==> config.mk <==
export PLATFORM = ihp-sg13g2
export DESIGN_NAME = task3_divmod_flat
export DESIGN_NICKNAME = d
export VERILOG_FILES = /design/src/rtl/task3_divmod_if.sv /design/src/rtl/task3_divmod.sv /design/src/flat_wrapper.sv
export SDC_FILE = /design/constraint.sdc
export NUM_CORES = 1
export LEC_CHECK = 0
export BUFFER_PORTS_ARGS = -buffer_cell sg13g2_buf_2
export CAP_MARGIN = 30
export CORE_MARGIN = 20
export CORE_UTILIZATION = 49
export DETAILED_ROUTE_END_ITERATION = 12
export PLACE_DENSITY = 0.74
export SKIP_LAST_GASP = 1
export SYNTH_ARGS = -nofsm -noshare
export SYNTH_HDL_FRONTEND = slang
export SYNTH_SLANG_ARGS = --single-unit
==> constraint.sdc <==
create_clock -name clk -period 2.3 [get_ports clk]
set_input_delay 0 -clock clk [delete_from_list [all_inputs] [get_ports clk]]
set_output_delay 0 -clock clk [all_outputs]
set_load 0.005 [all_outputs]
==> src/rtl/task3_divmod_if.sv <==
`default_nettype none
// ============================================================================
//  Module      : task3_divmod_if
//  Description : Start/ready/done handshake and result bus between a
//                requester (master) and the task3_divmod engine (slave).
//  Revision    : 1.0 - initial release
// ============================================================================
interface task3_divmod_if #(
   parameter int SIZE = 8
);

   // Request side: sampled by the engine only while ready is high
   logic                  start;
   logic [2*SIZE-1:0]     dividend;
   logic [SIZE-1:0]       divisor;

   // Status and registered results
   logic                  ready;
   logic                  done;
   logic [2*SIZE-1:0]     quotient;
   logic [SIZE-1:0]       remainder;
   logic                  div_by_zero;

   modport master (
      output start,
      output dividend,
      output divisor,
      input  ready,
      input  done,
      input  quotient,
      input  remainder,
      input  div_by_zero
   );

   modport slave (
      input  start,
      input  dividend,
      input  divisor,
      output ready,
      output done,
      output quotient,
      output remainder,
      output div_by_zero
   );

endinterface : task3_divmod_if
`default_nettype wire

==> src/rtl/task3_divmod.sv <==
`default_nettype none
// ============================================================================
//  Module      : task3_divmod
//  Description : Iterative restoring unsigned divider. Divides a 2*SIZE-bit
//                word by a SIZE-bit divisor, one quotient bit per clock,
//                behind a start/ready/done handshake. Recovers A and C from
//                a MAC result A*B+C when C < B.
//  Revision    : 1.0 - initial release
// ============================================================================
module task3_divmod #(
   parameter int SIZE = 8
) (
   input  logic              clk,
   input  logic              rst_n,
   task3_divmod_if.slave     bus
);

   // Counter must hold the value 2*SIZE
   localparam int CNT_W = $clog2(2*SIZE + 1);

   localparam logic [CNT_W-1:0] C_CNT_LOAD = CNT_W'(2*SIZE);
   localparam logic [CNT_W-1:0] C_CNT_LAST = CNT_W'(1);

   localparam logic [1:0] S_IDLE = 2'd0;
   localparam logic [1:0] S_RUN  = 2'd1;
   localparam logic [1:0] S_DONE = 2'd2;

   // ------------------------------------------------------------------------
   // State and datapath registers
   // ------------------------------------------------------------------------
   logic [1:0]          state_q,  state_d;
   // Dividend shift register; quotient bits enter at the LSB as dividend
   // bits leave at the MSB, so after 2*SIZE shifts it holds the quotient.
   logic [2*SIZE-1:0]   dvd_q,    dvd_d;
   logic [SIZE-1:0]     dsr_q,    dsr_d;
   logic [SIZE:0]       part_q,   part_d;
   logic [CNT_W-1:0]    cnt_q,    cnt_d;
   logic                zdiv_q,   zdiv_d;

   // Result registers, visible on the bus
   logic                done_q,   done_d;
   logic [2*SIZE-1:0]   quo_q,    quo_d;
   logic [SIZE-1:0]     rem_q,    rem_d;
   logic                dbz_q,    dbz_d;

   // ------------------------------------------------------------------------
   // One restoring iteration
   // ------------------------------------------------------------------------
   logic [SIZE+1:0]     w_shift;
   logic [SIZE:0]       w_trial;
   logic                w_ge;
   logic [SIZE:0]       w_part_next;
   logic [2*SIZE-1:0]   w_dvd_next;

   // The shifted partial is kept one bit wider than the stored partial so
   // the compare stays exact even when the divisor is zero and the partial
   // keeps growing; the stored partial simply drops that extra bit.
   assign w_shift     = {part_q, dvd_q[2*SIZE-1]};
   assign w_ge        = (w_shift >= {2'b00, dsr_q});
   assign w_trial     = w_shift[SIZE:0] - {1'b0, dsr_q};
   assign w_part_next = w_ge ? w_trial : w_shift[SIZE:0];
   assign w_dvd_next  = {dvd_q[2*SIZE-2:0], w_ge};

   // ------------------------------------------------------------------------
   // Outputs
   // ------------------------------------------------------------------------
   assign bus.ready       = (state_q == S_IDLE);
   assign bus.done        = done_q;
   assign bus.quotient    = quo_q;
   assign bus.remainder   = rem_q;
   assign bus.div_by_zero = dbz_q;

   // Next-state logic for the control FSM and the shift-subtract datapath
   always_comb begin
      state_d = state_q;
      dvd_d   = dvd_q;
      dsr_d   = dsr_q;
      part_d  = part_q;
      cnt_d   = cnt_q;
      zdiv_d  = zdiv_q;
      done_d  = 1'b0;
      quo_d   = quo_q;
      rem_d   = rem_q;
      dbz_d   = dbz_q;

      case (state_q)
         S_IDLE: begin
            if (bus.start) begin
               dvd_d   = bus.dividend;
               dsr_d   = bus.divisor;
               part_d  = '0;
               cnt_d   = C_CNT_LOAD;
               zdiv_d  = (bus.divisor == '0);
               state_d = S_RUN;
            end
         end

         S_RUN: begin
            dvd_d  = w_dvd_next;
            part_d = w_part_next;
            cnt_d  = cnt_q - C_CNT_LAST;
            if (cnt_q == C_CNT_LAST) begin
               // With a zero divisor every trial succeeds, so the shifted
               // word is already all ones and the partial ends up holding
               // the low dividend bits; the quotient is still forced so the
               // zero-divisor result never depends on that side effect.
               quo_d   = zdiv_q ? '1 : w_dvd_next;
               rem_d   = w_part_next[SIZE-1:0];
               dbz_d   = zdiv_q;
               done_d  = 1'b1;
               state_d = S_DONE;
            end
         end

         S_DONE: begin
            state_d = S_IDLE;
         end

         default: begin
            state_d = S_IDLE;
         end
      endcase
   end

   // Register update; reset aborts any operation in flight without a done
   always_ff @(posedge clk or negedge rst_n) begin
      if (!rst_n) begin
         state_q <= S_IDLE;
         dvd_q   <= '0;
         dsr_q   <= '0;
         part_q  <= '0;
         cnt_q   <= '0;
         zdiv_q  <= 1'b0;
         done_q  <= 1'b0;
         quo_q   <= '0;
         rem_q   <= '0;
         dbz_q   <= 1'b0;
      end else begin
         state_q <= state_d;
         dvd_q   <= dvd_d;
         dsr_q   <= dsr_d;
         part_q  <= part_d;
         cnt_q   <= cnt_d;
         zdiv_q  <= zdiv_d;
         done_q  <= done_d;
         quo_q   <= quo_d;
         rem_q   <= rem_d;
         dbz_q   <= dbz_d;
      end
   end

endmodule : task3_divmod
`default_nettype wire

==> src/flat_wrapper.sv <==
// flat-port wrapper written by rule: the top's interface ports become plain ports
module task3_divmod_flat 
#(
   parameter int SIZE = 8
)
  (clk, rst_n, bus_start, bus_dividend, bus_divisor, bus_ready, bus_done, bus_quotient, bus_remainder, bus_div_by_zero);
  task3_divmod_if #(.SIZE(SIZE)) bus_i ();
  input  logic clk;
  input  logic rst_n;
  input wire logic [$bits(bus_i.start)-1:0] bus_start;
  input wire logic [$bits(bus_i.dividend)-1:0] bus_dividend;
  input wire logic [$bits(bus_i.divisor)-1:0] bus_divisor;
  output wire logic [$bits(bus_i.ready)-1:0] bus_ready;
  output wire logic [$bits(bus_i.done)-1:0] bus_done;
  output wire logic [$bits(bus_i.quotient)-1:0] bus_quotient;
  output wire logic [$bits(bus_i.remainder)-1:0] bus_remainder;
  output wire logic [$bits(bus_i.div_by_zero)-1:0] bus_div_by_zero;
  assign bus_i.start = bus_start;
  assign bus_i.dividend = bus_dividend;
  assign bus_i.divisor = bus_divisor;
  assign bus_ready = bus_i.ready;
  assign bus_done = bus_i.done;
  assign bus_quotient = bus_i.quotient;
  assign bus_remainder = bus_i.remainder;
  assign bus_div_by_zero = bus_i.div_by_zero;
  task3_divmod #(.SIZE(SIZE)) u_core (.clk(clk), .rst_n(rst_n), .bus(bus_i));
endmodule
==> run_results.csv, run 1 <==
group,metric,value,unit
sta,fin_crit,1.90,ns
power,combPwrFrac,33.1,%
detailed_routing,ant_nets,0,
synthesis,synthesis.nets,375,
sta,max-slew-margin-rel,75.1,%
clock_tree,htree_num_levels,4,
detailed_routing,routed_wl,10.9,mm
global_route,grt_overflow,0,
clock_tree,cts_made_buffers,17,
placed_design,place.detailed.hpwl,8.14,mm
sta,fin_skew,0.00475,ns
floorplan,dieArea,22300,sq um
detailed_routing,wl_per_cell,23.2,um
power,leakage,0.315,uW
sta,finalSetupTns,0,ns
synthesis,syn_avg_cell_area,16.8,sq um
power,switching_power,1490,uW
synthesis,synthTopCellsByArea,"dfrbpq_1 (56%), o21ai_1 (11%), nand2_1 (4.3%)",
clock_tree,cts_tree,"done",
global_route,grt_pass1_vias,2783,
critical_path,criticalPathCategory,"flop to flop",
global_route,grt_pass1_wl,17.7,mm
critical_path,cp_max_fo,8,
power,p_clk_share,16.4,%
power,irDropWorstVdd,16.4,mV
floorplan,start_util,50.7,%
detailed_routing,drtIter0Drc,218,
critical_path,cp-end-kind,"flop",
global_route,antenna_found_initial,0,
global_route,grt_use_total,7.09,%
global_route,grt_max_degree,17,
status,violations,"max-fanout violations",
sta,rsz0062_at_grt,"false",
clock_tree,cts_buffer_depth,2,
run,drv_cap,0,
finish,postLayoutCoreUtil,63.4,%
synthesis,synthesis.area,5850,sq um
floorplan,rows,28,
sta,drv_slew,0,
placed_design,gp_congestion,0.509,
finish,nets,487,
synthesis,yosysSeqAreaShare,56.1,%
detailed_routing,metal2Wirelength,5.95,mm
finish,n_antenna_cell,0,
detailed_routing,dr_wl_metal3,4.72,mm
detailed_routing,drc,0,
finish,n_fill_cell,571,
clock_tree,clockRootBuffer,"buf_4",
finish,layout_common_cells,"o21ai_1 (68), dfrbpq_1 (67), buf_2 (53)",
clock_tree,clk_latency,0.33,ns
clock_tree,cts.reportedPaths.clkPinSlew,0.03,ns
floorplan,fp.coreArea,11500,sq um
critical_path,crit_required,2.51,ns
power,finalPower,5250,uW
power,power_frac_seq,50.4,%
detailed_routing,dr_wl_metal4,252,um
power,internal-power,3750,uW
power,power_density,718,nW/um^2
sta,holdWs,0.0131,ns
floorplan,num_tap_cells,0,
sta,setup_violations,0,
detailed_routing,vias,2744,
synthesis,yosysTopAreaCell,"dfrbpq_1",
floorplan,die_w,149,um
synthesis,ys_ff_latch,67,
finish,layout-drive-gt1-share,15.7,%
clock_tree,cts_sinks,67,
finish,stdcell_count,471,
floorplan,io_pins,54,
sta,fmax,527,MHz
synthesis,ys_warn_count,1,
detailed_routing,vias_per_cell,5.83,
clock_tree,cts_resized,0,
placed_design,io_buffers,53,
synthesis,yosysTopAreaCellShare,56.1,%
finish,mostFrequentLayoutCell,"o21ai_1",
status,outcome,"complete, but fails checks",
sta,worst_pin_slew,0.624,ns
floorplan,die_y,149,um
detailed_routing,firstDrtPassIters,5,
min_path,hp-class,"input port to flop",
sta,finalCritPeriodShare,82.5,%
critical_path,worstPathArrival,2.10,ns
critical_path,cp-start-kind,"flop",
power,p_sw_share,28.5,%
placed_design,dpl.cell_count,416,
sta,hold_violations,0,
finish,areaGrowthSynthToFinish,25.0,%
sta,drv_fanout,1,
synthesis,netlist_instances,348,
synthesis,synth.distinct_cells,26,
==> stage by stage <==
stage | area, sq um | setup slack [ns]
floorplan | 5850 | 0.693
global placement | 6440 | 0.546
detailed placement | 6440 | 0.413
CTS | 7310 | 0.405
global route | 7310 | 0.219
finish | 7310 | 0.403
==> synth_stat cells <==
| cell type | n |
|---|---|
| mux2_1 | 8 |
| a22oi_1 | 2 |
| a21oi_1 | 27 |
| nor4_1 | 11 |
| a21oi_2 | 2 |
| nor2_1 | 15 |
| nand4_1 | 1 |
| nand3_1 | 5 |
| xor2_1 | 2 |
| nand2_1 | 35 |
| xnor2_1 | 14 |
| or3_2 | 1 |
| or4_1 | 1 |
| nor2b_1 | 7 |
| buf_1 | 19 |
| and2_1 | 20 |
| nand3b_1 | 1 |
| a221oi_1 | 2 |
| dfrbpq_1 | 67 |
| a21o_1 | 1 |
| nand2b_1 | 6 |
| inv_1 | 26 |
| mux2_2 | 1 |
| or3_1 | 1 |
| nor3_1 | 5 |
| o21ai_1 | 68 |
==> power by group through the flow <==
| stage | combinational [uW] | clock [uW] | sequential [uW] |
|---|---|---|---|
| after floorplan | 1250 | 0 | 2590 |
| after global placement | 1660 | 0 | 2650 |
| after detailed placement | 1700 | 0 | 2660 |
| after CTS | 1740 | 879 | 2650 |
| after global routing | 1970 | 937 | 2700 |
| final | 1740 | 863 | 2650 |
==> worst paths after layout <==
| kind | startpoint | end | slack (ns) | cells after the start |
|---|---|---|---|---|
| min reg2reg | u_core.bus.quotient[7] | u_core.bus.quotient[7] | 0.30 | 2 |
| max in group asynchronous | rst_n | u_core.dsr_q[6] | 1.50 | 4 |
| max | u_core.part_q[0] | u_core.bus.remainder[2] | 0.40 | 8 |
| min | bus_start | u_core.dsr_q[7] | 0.01 | 4 |
| min in group asynchronous | rst_n | u_core.bus.quotient[9] | 0.26 | 2 |
| max reg2reg | u_core.part_q[0] | u_core.bus.remainder[2] | 0.40 | 8 |
==> logic make-up after synthesis <==
kind of cell / synth area share (%)
DFF: 56.1
and+or+nand+nor: 16.0
buffers and inverters: 4.78
AOI/OAI and AO/OA: 16.3
muxes: 2.82
xor gates and xnor gates: 3.97
==> registers in the layout (all words and copies together) (netlist names) <==
signal                  flops
u_core.bus.div_by_zero      1
u_core.bus.done             1
u_core.bus.quotient        16
u_core.bus.remainder        8
u_core.cnt_q                5
u_core.dsr_q                8
u_core.dvd_q               16
u_core.part_q               9
u_core.state_q              2
u_core.zdiv_q               1
==> per-layer routing <==
| layer | GRT usage (%) | share of wire (%) | up-vias |
|---|---|---|---|
| Metal4 | 0 | 2.3 | 0 |
| Metal3 | 10.7 | 43 | 50 |
| Metal2 | 18.7 | 54 | 1226 |
| Metal1 | - | - | 1468 |
| Metal5 | 0 | 0 | - |
==> critical path, stage by stage, from the launching register on <==
cell      delay (ns)
dfrbpq_1        0.22
nand2b_1        0.09
a221oi_1        0.28
o21ai_1         0.22
o21ai_1         0.29
a21oi_2         0.20
nor4_1          0.24
xnor2_1         0.15
a21oi_1         0.08
==> repair_timing <==
action	4_1_cts	5_1_grt
hold buffers	25	0
setup buffers	0	0
hold endpoints to repair	28	0
==> final cells by class <==
class,instances,area [sq um],area share [%]
inverters,26,142,1.94
flip-flops and latches,67,3280,44.9
clock buffers,17,392,5.36
multi-input cells,236,2290,31.3
clock inverters,13,70.8,0.968
repair buffers,112,1140,15.5
Power figures use the tool's default switching activity.
==> run 2: changes to the inputs <==
==> constraint.sdc (replaced) <==
create_clock -name clk -period 2 [get_ports clk]
set_input_delay 0 -clock clk [delete_from_list [all_inputs] [get_ports clk]]
set_output_delay 0 -clock clk [all_outputs]
set_load 0.005 [all_outputs]
==> run 2 against run 1 <==
Effect of this change: the run still ends with max-fanout violations unresolved; largest power group unchanged; sequential power increased by 15%; maximum frequency is 3.6% higher; clock-buffer cell count stayed put; critical endpoint is now u_core.part_q[0].
==> run_results.csv, run 2 (same netlist as run 1, synthesis figures left out) <==
group,metric,value,unit
detailed_routing,wl_per_cell,23.7,um
global_route,antenna_found_initial,0,
global_route,grt_pass1_wl,17.3,mm
finish,mostFrequentLayoutCell,"o21ai_1",
power,power_frac_seq,49.9,%
clock_tree,cts_made_buffers,17,
detailed_routing,top_layer_used,"Metal5",
sta,fmax,546,MHz
placed_design,dpl.cell_count,416,
finish,postLayoutCoreUtil,63.8,%
critical_path,crit_required,2.19,ns
finish,nets,490,
finish,multi_input_comb_area,2300,sq um
status,violations,"max-fanout violations",
min_path,worstHoldPathCells,4,
sta,hold_violations,0,
finish,n_antenna_cell,0,
global_route,grt_overflow,0,
detailed_routing,vias,2824,
critical_path,worstPathArrival,2.02,ns
sta,setup_slack,0.170,ns
finish,n_fill_cell,600,
placed_design,place.detailed.hpwl,8.23,mm
detailed_routing,ant_nets,0,
sta,rsz0062_at_grt,"false",
placed_design,gp_congestion,0.509,
detailed_routing,dr_wl_metal4,387,um
critical_path,cp-start-kind,"flop",
sta,max-slew-margin-rel,76.1,%
global_route,grt_use_total,7.08,%
sta,setup_violations,0,
global_route,grt_max_degree,17,
finish,areaGrowthSynthToFinish,25.7,%
sta,worst_pin_slew,0.599,ns
power,leakage,0.305,uW
detailed_routing,dr_wl_metal3,4.84,mm
finish,layout_common_cells,"o21ai_1 (68), dfrbpq_1 (67), buf_2 (57)",
finish,stdcell_count,474,
floorplan,rows,28,
clock_tree,cts_buffer_depth,2,
floorplan,start_util,50.7,%
global_route,grt_pass1_vias,2691,
sta,fin_skew,0.00644,ns
floorplan,num_tap_cells,0,
sta,fin_crit,1.83,ns
clock_tree,cts_sinks,67,
critical_path,criticalPathCategory,"flop to flop",
power,p_clk_share,16.3,%
power,internal-power,4340,uW
floorplan,die_w,149,um
finish,layout-drive-gt1-share,16.7,%
critical_path,rr_worst_depth,9,
sta,drv_fanout,1,
power,power_density,831,nW/um^2
placed_design,io_buffers,53,
power,combPwrFrac,33.8,%
detailed_routing,vias_per_cell,5.96,
detailed_routing,drc,0,
critical_path,cp_max_fo,8,
power,p_sw_share,29.1,%
clock_tree,cts.reportedPaths.clkPinSlew,0.03,ns
placed_design,dpl-instance-area,6450,sq um
power,switching_power,1780,uW
floorplan,die_y,149,um
clock_tree,clockRootBuffer,"buf_4",
clock_tree,htree_num_levels,4,
floorplan,dieArea,22300,sq um
detailed_routing,firstDrtPassIters,4,
finish,register_area,3280,sq um
sta,drv_slew,0,
critical_path,cp-end-kind,"flop",
detailed_routing,metal2Wirelength,6.01,mm
sta,finalCritPeriodShare,91.5,%
power,irDropWorstVdd,8.97,mV
detailed_routing,routed_wl,11.3,mm
placed_design,dp_slack,0.131,ns
floorplan,fp.coreArea,11500,sq um
min_path,hp-class,"input port to flop",
finish,stdcell_area,7360,sq um
clock_tree,cts_tree,"done",
clock_tree,clk_latency,0.34,ns
floorplan,io_pins,54,
detailed_routing,drtIter0Drc,144,
run,drv_cap,0,
status,outcome,"complete, but fails checks",
sta,finalSetupTns,0,ns
[run 2: cell types whose count changed in the layout (fill, tap and decap cells not counted)]
| cell | before | now |
|---|---|---|
| buf_1 | 34 | 32 |
| nor3_1 | 5 | 4 |
| dlygate4sd3_1 | 25 | 26 |
| nor3_2 | 0 | 1 |
| buf_2 | 53 | 57 |
[run 2: stage by stage]
step,power [uW],hold WS [ns]
2_1_floorplan,4410,0.0956
6_report,6120,0.208
5_1_grt,6470,0.183
3_5_place_dp,5040,0.171
4_1_cts,6100,0.189
3_3_place_gp,4960,0.175
[run 2: critical path, cell delays in order (launching register included)]
cell	delay, ns
dfrbpq_1	0.22
nand2b_1	0.10
a221oi_1	0.32
o21ai_1	0.24
o21ai_1	0.13
buf_2	0.12
a21oi_2	0.11
nor4_1	0.21
xnor2_1	0.12
o21ai_1	0.12
[run 2: per-layer routing]
| metal | global-route usage [%] | vias up |
|---|---|---|
| Metal5 | 0 | - |
| Metal4 | 0.126 | 3 |
| Metal3 | 10.7 | 79 |
| Metal2 | 18.4 | 1271 |
| Metal1 | - | 1471 |
[run 2: final timing paths]
check | from | to | slack (ns)
setup / recovery | u_core.part_q[0] | u_core.part_q[0] | 0.17
max in group asynchronous | rst_n | u_core.dvd_q[15] | 1.02
hold reg to reg | u_core.dvd_q[8] | u_core.dvd_q[8] | 0.30
setup reg to reg | u_core.part_q[0] | u_core.part_q[0] | 0.17
hold / removal | bus_divisor[7] | u_core.dsr_q[7] | 0.21
min in group asynchronous | rst_n | u_core.bus.quotient[11] | 0.27
[run 2: power groups by stage]
| stage | Sequential (uW) | Clock [uW] | Combinational, uW |
|---|---|---|---|
| 2_1_floorplan | 2980 | 0 | 1430 |
| 3_5_place_dp | 3070 | 0 | 1980 |
| 3_3_place_gp | 3050 | 0 | 1920 |
| 6_report | 3050 | 999 | 2070 |
| 5_1_grt | 3110 | 1080 | 2290 |
| 4_1_cts | 3050 | 1020 | 2020 |
[run 2: final cells by class]
cell class              count  area share (%)
multi-input cells         236            31.2
clock buffers              17            5.33
clock inverters            13           0.962
inverters                  26            1.92
flip-flops and latches     67            44.6
repair buffers            115            16.0
[run 2: timing repair]
| action | CTS | global route |
|---|---|---|
| setup buffers | 0 | 2 |
| resized for setup | 0 | 1 |
| endpoints found under the hold margin | 31 | 0 |
| hold buffers | 26 | 0 |
| endpoints found under the setup margin | 0 | 14 |
==> run 3: changes to the inputs <==
==> constraint.sdc (replaced) <==
create_clock -name clk -period 2 [get_ports clk]
set_input_delay 0.1 -clock clk [delete_from_list [all_inputs] [get_ports clk]]
set_output_delay 0.1 -clock clk [all_outputs]
set_load 0.005 [all_outputs]
==> run 3 against run 2 <==
Effect of this change: the flow still finishes with violations (max-fanout violations); worst hold slack got worse by 0.12 ns; final cell count up 0.21%; highest routed layer unchanged; power is 0.61% lower; combinational power down 2%; sequential cell count did not move.
==> run_results.csv, run 3 (same netlist as run 1, synthesis figures left out) <==
group,metric,value,unit
status,outcome,"complete, but fails checks",
status,violations,"max-fanout violations",
floorplan,rows,28,
placed_design,place.detailed.hpwl,7.98,mm
placed_design,dpl-instance-area,6450,sq um
sta,fin_crit,1.81,ns
global_route,grt_overflow,0,
critical_path,criticalPathCategory,"flop to flop",
power,p_sw_share,28.6,%
clock_tree,cts_tree,"done",
sta,worst_pin_slew,0.595,ns
critical_path,crit_required,2.22,ns
critical_path,worstPathArrival,2.03,ns
sta,max-slew-margin-rel,76.3,%
floorplan,start_util,50.7,%
global_route,grt_pass1_wl,16.8,mm
global_route,grt_use_total,6.91,%
placed_design,gp_congestion,0.509,
clock_tree,cts_sinks,67,
clock_tree,cts_made_buffers,17,
global_route,use_metal3,10.6,%
power,power_frac_seq,50.0,%
clock_tree,htree_num_levels,4,
floorplan,num_tap_cells,0,
clock_tree,cts_buffer_depth,2,
critical_path,crit_slowest_cell,"nor3_1",
finish,nets,491,
finish,postLayoutCoreUtil,63.7,%
sta,finalCritPeriodShare,90.6,%
floorplan,fp.coreArea,11500,sq um
global_route,grt_pass1_vias,2699,
sta,finalSetupTns,0,ns
sta,hold_violations,0,
power,switching_power,1740,uW
sta,rsz0062_at_grt,"false",
finish,n_antenna_cell,0,
power,internal-power,4340,uW
sta,setup_violations,0,
finish,stdcell_area,7350,sq um
floorplan,die_y,149,um
power,combPwrFrac,33.4,%
floorplan,dieArea,22300,sq um
power,p_clk_share,16.6,%
finish,areaGrowthSynthToFinish,25.6,%
sta,fmax,552,MHz
floorplan,die_w,149,um
clock_tree,clockRootBuffer,"buf_4",
detailed_routing,vias_per_cell,5.81,
clock_tree,clk_latency,0.34,ns
finish,layout-drive-gt1-share,16.2,%
detailed_routing,firstDrtPassIters,4,
global_route,use_metal2,17.9,%
min_path,hp-class,"input port to flop",
critical_path,cp-end-kind,"flop",
sta,drv_fanout,1,
global_route,grt.busiest_layer,"Metal2",
power,leakage,0.313,uW
critical_path,path_cells,"nand2b_1 > a221oi_1 > nor3_1 > nor3_1 > a21oi_2 > nor4_1 > xnor2_1 > a21oi_1",
global_route,grt_max_degree,17,
run,drv_cap,0,
critical_path,cp_top_family,"simple AND/OR/NAND/NOR gates",
floorplan,io_pins,54,
detailed_routing,drtIter0Drc,167,
finish,mostFrequentLayoutCell,"o21ai_1",
global_route,antenna_found_initial,0,
critical_path,cp_max_fo,8,
detailed_routing,routed_wl,11.0,mm
clock_tree,cts.reportedPaths.clkPinSlew,0.03,ns
detailed_routing,ant_nets,0,
finish,n_fill_cell,566,
sta,fin_skew,0.00472,ns
placed_design,io_buffers,53,
sta,holdWs,0.0918,ns
critical_path,path_common_cell,"nor3_1",
detailed_routing,vias,2759,
critical_path,cp-start-kind,"flop",
detailed_routing,drc,0,
critical_path,cp_num_buf_inv,0,
power,power_density,828,nW/um^2
global_route,grtUsagemetal4,0,%
finish,layout_common_cells,"o21ai_1 (68), dfrbpq_1 (67), buf_2 (56)",
critical_path,slowest_delay,0.33,ns
detailed_routing,wl_per_cell,23.1,um
sta,drv_slew,0,
power,finalPower,6080,uW
power,irDropWorstVdd,6.83,mV
-- run 3: timing repair --
| item | 4_1_cts | 5_1_grt |
|---|---|---|
| endpoints found under the hold margin | 25 | 1 |
| hold buffers | 24 | 1 |
| setup buffers | 0 | 3 |
| gates resized for setup | 0 | 0 |
| endpoints found under the setup margin | 0 | 6 |
-- run 3: final timing paths --
path | slack (ns) | cells past startpoint | start | to
setup / recovery | 0.19 | 8 | u_core.part_q[0] | u_core.bus.remainder[1]
hold reg to reg | 0.30 | 2 | u_core.bus.quotient[6] | u_core.bus.quotient[6]
max in group asynchronous | 1.01 | 5 | rst_n | u_core.bus.remainder[6]
min in group asynchronous | 0.32 | 2 | rst_n | u_core.bus.quotient[11]
hold / removal | 0.09 | 3 | bus_start | u_core.zdiv_q
setup reg to reg | 0.19 | 8 | u_core.part_q[0] | u_core.bus.remainder[1]
-- run 3: routing by layer --
metal   wire [um]  up-vias
Metal1          -     1474
Metal2       6030     1230
Metal3       4730       53
Metal4        216        2
Metal5         13        -
-- run 3: stage by stage --
| step | cells | setup WS [ns] |
|---|---|---|
| CTS | 471 | 0.138 |
| finish | 475 | 0.187 |
| floorplan | 348 | 0.393 |
| global placement | 417 | 0.253 |
| detailed placement | 417 | 0.137 |
| global route | 475 | 0.0258 |
-- run 3: power by group through the flow --
stage / registers [uW] / clock network, uW / logic, uW
detailed placement: 3060 / 0 / 1960
finish: 3040 / 1010 / 2030
floorplan: 2980 / 0 / 1430
global placement: 3050 / 0 / 1910
CTS: 3050 / 1030 / 2000
global route: 3100 / 1080 / 2260
-- run 3: final cells by class --
cell class / instances / area, sq um / share of cell area (%)
Timing Repair Buffer: 116 / 1170 / 15.9
Inverter: 26 / 142 / 1.93
Multi-Input combinational cell: 236 / 2290 / 31.2
Sequential cell: 67 / 3280 / 44.7
Clock buffer: 17 / 392 / 5.33
Clock inverter: 13 / 70.8 / 0.963
-- run 3: worst register-to-register path, stage by stage, from the launching register on --
cell      delay (ns)
dfrbpq_1        0.22
nand2b_1        0.09
a221oi_1        0.27
nor3_1          0.11
nor3_1          0.33
a21oi_2         0.21
nor4_1          0.22
xnor2_1         0.16
a21oi_1         0.09
